File: config.mk
export PLATFORM = asap7
export DESIGN_NAME = irq_ctrl_flat
export DESIGN_NICKNAME = d
export VERILOG_FILES = /design/src/rtl/irq_pkg.sv /design/src/rtl/irq_ctrl_if.sv /design/src/rtl/irq_ctrl_prio_enc.sv /design/src/rtl/irq_ctrl.sv /design/src/flat_wrapper.sv
export SDC_FILE = /design/constraint.sdc
export NUM_CORES = 1
export LEC_CHECK = 0
export BUFFER_PORTS_ARGS = -buffer_cell BUFx3_ASAP7_75t_R
export CELL_PAD_IN_SITES_DETAIL_PLACEMENT = 1
export CELL_PAD_IN_SITES_GLOBAL_PLACEMENT = 1
export CORE_MARGIN = 1
export CORE_UTILIZATION = 39
export CORNER = BC
export CTS_CLUSTER_DIAMETER = 25
export DETAILED_ROUTE_END_ITERATION = 7
export PLACE_DENSITY_LB_ADDON = 0.25
export SLEW_MARGIN = 20
export SYNTH_ARGS = -nofsm -noshare
export SYNTH_HDL_FRONTEND = slang
export SYNTH_SLANG_ARGS = --single-unit
File: constraint.sdc
# times in ps, capacitances in fF
create_clock -name clk -period 182 [get_ports clk]
set_input_delay 9.1 -clock clk [delete_from_list [all_inputs] [get_ports clk]]
set_output_delay 9.1 -clock clk [all_outputs]
set_load 5 [all_outputs]
File: src/rtl/irq_pkg.sv
// Purpose : shared types and constants for the interrupt controller.
// Latency : n/a (declarations only).
// Ports   : none; provides FSM state encoding, default vector base/stride, index-width helper.
package irq_pkg;

  typedef enum logic [1:0] {
    ST_IDLE    = 2'd0,
    ST_REQ     = 2'd1,
    ST_SERVICE = 2'd2
  } irq_state_t;

  localparam int         DEF_VEC_W    = 10;
  localparam logic [9:0] DEF_BASE_VEC = 10'h3C0;
  localparam int         VEC_STRIDE   = 4;

  // Index width for an n-entry encoder; never zero so a single source still gets a 1-bit index.
  function automatic int idx_w(input int n);
    return (n > 1) ? $clog2(n) : 1;
  endfunction

endpackage

File: src/rtl/irq_ctrl_if.sv
// Purpose : CPU <-> interrupt controller signal bundle.
// Latency : n/a (wiring only).
// Ports   : master = CPU side (drives src/mask/ack/reti), slave = controller (drives irq/vector/status).
interface irq_ctrl_if #(
  parameter int N_SRC = 4,
  parameter int VEC_W = 10
);
  logic [N_SRC-1:0] src;
  logic             mask_we;
  logic [N_SRC-1:0] mask_in;
  logic             ack;
  logic             reti;
  logic             irq;
  logic [VEC_W-1:0] vector;
  logic             in_service;
  logic [N_SRC-1:0] pending;
  logic [N_SRC-1:0] mask;

  modport master (
    output src, mask_we, mask_in, ack, reti,
    input  irq, vector, in_service, pending, mask
  );

  modport slave (
    input  src, mask_we, mask_in, ack, reti,
    output irq, vector, in_service, pending, mask
  );
endinterface

File: src/rtl/irq_ctrl_prio_enc.sv
// Purpose : lowest-index-first priority encoder.
// Latency : combinational.
// Ports   : req (N bits) in; valid = any bit set; idx = lowest set bit index.
module prio_enc
  import irq_pkg::*;
#(
  parameter int N  = 4,
  parameter int IW = idx_w(N)
) (
  input  logic [N-1:0]  req,
  output logic          valid,
  output logic [IW-1:0] idx
);

  // Scan from the top down so the lowest set index is the last one written.
  always_comb begin
    valid = 1'b0;
    idx   = '0;
    for (int i = N - 1; i >= 0; i--) begin
      if (req[i]) begin
        valid = 1'b1;
        idx   = IW'(i);
      end
    end
  end

endmodule

File: src/rtl/irq_ctrl.sv
// Purpose : edge-latching, maskable, fixed-priority interrupt controller, one request in flight.
// Latency : src rise -> irq high after 2 edges; ack/reti take effect at the sampling edge.
// Ports   : clk, reset (async, active-high); bus (slave) carries src/mask/ack/reti in, irq/vector/status out.
module irq_ctrl
  import irq_pkg::*;
#(
  parameter int               N_SRC    = 4,
  parameter int               VEC_W    = DEF_VEC_W,
  parameter logic [VEC_W-1:0] BASE_VEC = VEC_W'(DEF_BASE_VEC)
) (
  input logic        clk,
  input logic        reset,
  irq_ctrl_if.slave  bus
);

  localparam int IW = idx_w(N_SRC);

  logic [N_SRC-1:0] src_q;
  logic [N_SRC-1:0] rise;
  logic [N_SRC-1:0] pending_q;
  logic [N_SRC-1:0] mask_q;
  logic [N_SRC-1:0] eligible;
  logic [N_SRC-1:0] ack_clr;
  logic             win_vld;
  logic [IW-1:0]    win_idx;

  irq_state_t       state;
  logic [IW-1:0]    sel;
  logic [VEC_W-1:0] vector_q;
  logic             irq_q;
  logic             in_service_q;

  assign rise     = bus.src & ~src_q;
  assign eligible = pending_q & mask_q;

  prio_enc #(.N(N_SRC), .IW(IW)) u_prio_enc (
    .req   (eligible),
    .valid (win_vld),
    .idx   (win_idx)
  );

  // Only an ack while a request is actually presented retires the pending bit.
  always_comb begin
    ack_clr = '0;
    if (state == ST_REQ && bus.ack) ack_clr[sel] = 1'b1;
  end

  // Edge detect, pending latch and mask. OR-ing rise last makes a fresh edge win over its own ack.
  always_ff @(posedge clk or posedge reset) begin
    if (reset) begin
      src_q     <= '0;
      pending_q <= '0;
      mask_q    <= '0;
    end else begin
      src_q     <= bus.src;
      pending_q <= (pending_q & ~ack_clr) | rise;
      if (bus.mask_we) mask_q <= bus.mask_in;
    end
  end

  // Request FSM. irq/in_service are flops loaded with the decode of the next state,
  // so they never carry a combinational path from the inputs.
  always_ff @(posedge clk or posedge reset) begin
    if (reset) begin
      state        <= ST_IDLE;
      sel          <= '0;
      vector_q     <= '0;
      irq_q        <= 1'b0;
      in_service_q <= 1'b0;
    end else begin
      case (state)
        ST_IDLE: begin
          if (win_vld) begin
            sel      <= win_idx;
            vector_q <= BASE_VEC + VEC_W'(win_idx) * VEC_W'(VEC_STRIDE);
            state    <= ST_REQ;
            irq_q    <= 1'b1;
          end
        end
        ST_REQ: begin
          // sel/vector stay frozen here: a higher-priority arrival does not preempt.
          if (bus.ack) begin
            state        <= ST_SERVICE;
            irq_q        <= 1'b0;
            in_service_q <= 1'b1;
          end else if (!eligible[sel]) begin
            // Masked away before acceptance: withdraw but leave the edge pending.
            state <= ST_IDLE;
            irq_q <= 1'b0;
          end
        end
        ST_SERVICE: begin
          if (bus.reti) begin
            state        <= ST_IDLE;
            in_service_q <= 1'b0;
          end
        end
        default: begin
          state        <= ST_IDLE;
          irq_q        <= 1'b0;
          in_service_q <= 1'b0;
        end
      endcase
    end
  end

  assign bus.irq        = irq_q;
  assign bus.vector     = vector_q;
  assign bus.in_service = in_service_q;
  assign bus.pending    = pending_q;
  assign bus.mask       = mask_q;

endmodule

File: src/flat_wrapper.sv
// flat-port wrapper written by rule: the top's interface ports become plain ports
module irq_ctrl_flat import irq_pkg::*;
#(
  parameter int               N_SRC    = 4,
  parameter int               VEC_W    = DEF_VEC_W,
  parameter logic [VEC_W-1:0] BASE_VEC = VEC_W'(DEF_BASE_VEC)
)
  (clk, reset, bus_src, bus_mask_we, bus_mask_in, bus_ack, bus_reti, bus_irq, bus_vector, bus_in_service, bus_pending, bus_mask);
  irq_ctrl_if #(.N_SRC(N_SRC), .VEC_W(VEC_W)) bus_i ();
  input logic clk;
  input logic reset;
  input wire logic [$bits(bus_i.src)-1:0] bus_src;
  input wire logic [$bits(bus_i.mask_we)-1:0] bus_mask_we;
  input wire logic [$bits(bus_i.mask_in)-1:0] bus_mask_in;
  input wire logic [$bits(bus_i.ack)-1:0] bus_ack;
  input wire logic [$bits(bus_i.reti)-1:0] bus_reti;
  output wire logic [$bits(bus_i.irq)-1:0] bus_irq;
  output wire logic [$bits(bus_i.vector)-1:0] bus_vector;
  output wire logic [$bits(bus_i.in_service)-1:0] bus_in_service;
  output wire logic [$bits(bus_i.pending)-1:0] bus_pending;
  output wire logic [$bits(bus_i.mask)-1:0] bus_mask;
  assign bus_i.src = bus_src;
  assign bus_i.mask_we = bus_mask_we;
  assign bus_i.mask_in = bus_mask_in;
  assign bus_i.ack = bus_ack;
  assign bus_i.reti = bus_reti;
  assign bus_irq = bus_i.irq;
  assign bus_vector = bus_i.vector;
  assign bus_in_service = bus_i.in_service;
  assign bus_pending = bus_i.pending;
  assign bus_mask = bus_i.mask;
  irq_ctrl #(.N_SRC(N_SRC), .VEC_W(VEC_W), .BASE_VEC(BASE_VEC)) u_core (.clk(clk), .reset(reset), .bus(bus_i));
endmodule
==> impl_metrics.yaml <==
timing:
  setup_violations: 0
  finalCritPeriodShare: 0.912
  max_freq_mhz: 6020
  rsz0062_at_grt: "false"
  fin_ws_ps: 16.0
  slew_violations: 0
  hold_viol: 0
  skew_ps: 2.95
  worst_slew_margin_rel: 0.626
  tns_ps: 0
  min_period_ps: 166
  worst_slew_pin_slew_ps: 120
  fin_hold_ws_ps: 1.30
critical_path:
  startpoint: "u_core.sel[0]"
  reg2reg_slack_ps: 16
  r2r_start: "u_core.sel[0]"
  cp.arrival_ps: 187
  crit_fanout: 6
  cp.required_ps: 203
  end_kind: "flop"
  setup.worst_path.end: "u_core.state[0]"
  critPathLaunchType: "flop"
  r2r.worst_path.cells: 4
  reg2reg_to: "u_core.state[0]"
  crit_type: "reg2reg"
synthesis:
  syn-instance-count: 96
  ys_seq_area_frac: 0.535
  synthDistinctLibCells: 19
  synth_top_area_cell: "DFFASRHQNx1"
  synthArstFlopShare: 1.00
  avgSynthCellArea_um2: 0.140
  synth_common_cells: "INVx1 (21), DFFASRHQNx1 (19), BUFx2 (9)"
  ys.warnings.count: 1
  synth-seq-cells: 19
  synth_area_leaders: "DFFASRHQNx1 (53%), INVx1 (6.8%), OA21x2 (5.3%)"
  synth_most_common_cell: "INVx1"
  synth_top_area_share: 0.535
  synth_flop_cell: "DFFASRHQNx1"
  syn_area_um2: 13.5
final_layout:
  num-fill-cells: 266
  syn2layout_area_growth_pct: 45.5
  fin_util: 0.593
  fin_nets: 180
  drive_gt1_frac: 0.452
  diodes: 0
route:
  wl_m2_um: 102
  m3_wirelength_um: 159
  wl_per_cell_um: 1.47
  vias: 1094
  route.m4.wl_um: 25
  wl_um: 305
  drc_errors: 0
  final_antenna_net_count: 0
  drtIter0Drc: 36
  drtPass1Iterations: 3
  via_per_inst: 5.26
power:
  ir_drop_uv: 17100
  p_leak_nw: 9.65
  power_density_mw_per_mm2: 34700
  power_mw: 0.680
global_routing:
  grt_pass1_wl_um: 514
  grt_max_degree: 20
  grt_use_m4: 0.0292
  gr-total-overflow: 0
  grt_pass1_vias: 1204
  grtUsageTotal: 0.0659
  grt-busiest-layer: "M3"
  m2_usage: 0.123
  grtUsagem3: 0.145
worst_hold_path:
  min_path_type: "in2reg"
placement:
  dp.final_hpwl_um: 211
  gp_congestion: 0.499
  place_ws_ps: 19.7
  portBuffers: 28
floorplan:
  start_util: 0.407
  die_w_um: 7.88
  rows: 21
  ios: 33
  dieArea_um2: 62.0
  die_h_um: 7.88
  core_area_um2: 33.1
run:
  drv_cap: 0
status:
  status: "finished clean"
clocking:
  h-tree-depth: 1
  clock-root-buffer: "BUFx2"
  numCtsBuffers: 3
  cts_tree: "done"
  cts.sinks: 19
  clkTransAtPathRegs_ps: 25
  clk_latency_ps: 34
  cts_resized: 0
  cts_buffer_depth: 2
==> logic make-up (layout without fill, tap and decap cells) <==
logic type	count (synthesis)	after routing	synth area share
compound gates	23	23	0.194
other cells	2	23	0.00649
simple gates	20	20	0.140
flops	19	19	0.535
buf+inv	32	81	0.126
==> worst min-delay path by stage <==
stage,start,end,slack (ps),cells past startpoint
after floorplan,bus_src[0],u_core.src_q[0],-0.9,0
after global placement,bus_src[1],u_core.src_q[1],10,1
after detailed placement,bus_src[2],u_core.src_q[2],10,1
after CTS,bus_reti,u_core.state[1],1,4
after global routing,bus_reti,u_core.state[1],0.8,4
final,bus_reti,u_core.state[1],1,4
==> what timing repair did <==
action	in CTS	in global routing
setup buffers	0	0
hold buffers	26	0
setup endpoints to repair	0	0
hold endpoints to repair	14	0
==> registers in the layout (all words and copies together), names as in the netlist <==
register               cells
u_core.sel                 1
u_core.bus.irq             1
u_core.bus.mask            4
u_core.bus.pending         4
u_core.bus.vector          2
u_core.state               2
u_core.bus.in_service      1
u_core.src_q               4
==> worst max-delay path: stages, from the launching register on <==
cell,delay [ps]
DFFASRHQNx1,59
OR3x1,25
OA211x2,25
OR4x1,32
NAND2x1,12
==> cell type report <==
cell class / instances / area (um^2) / area share
flip-flops and latches: 19 / 7.20 / 0.368
tie cells: 23 / 1.01 / 0.0513
clock buffers: 4 / 0.292 / 0.0149
well taps: 42 / 1.22 / 0.0625
repair buffers: 54 / 4.34 / 0.222
inverters: 23 / 1.04 / 0.0528
multi-input cells: 43 / 4.49 / 0.229
==> metal layers <==
layer / up-vias / share of wire
M4: 18 / 0.082
M7: - / 0
M2: 596 / 0.33
M1: 421 / -
M6: 0 / 0
M3: 59 / 0.52
M5: 0 / 0.056
==> cells in the final DEF, fill, tap and decap left out <==
cell,n
OR3x1,2
AO21x1,3
BUFx2,30
OA211x2,4
OA21x2,7
TIELOx1,4
BUFx3,28
AND3x1,2
OR5x1,4
OR4x1,1
TIEHIx1,19
OAI21x1,3
AO22x1,4
DFFASRHQNx1,19
NAND2x1,8
INVx2,2
OA22x2,2
OR2x2,2
NOR2x1,1
INVx1,21
==> through the flow <==
step,cells,instance area (um^2)
floorplan,117,14.4
global placement,178,17.4
detailed placement,178,17.4
CTS,208,19.6
global route,208,19.6
finish,208,19.6
==> power breakdown <==
group | total (mW) | switching, mW | internal, mW
Sequential | 0.265 | 0.0549 | 0.210
Combinational | 0.336 | 0.180 | 0.155
Clock | 0.0792 | 0.0498 | 0.0295
Note: power is estimated with default switching activity, not from simulation.
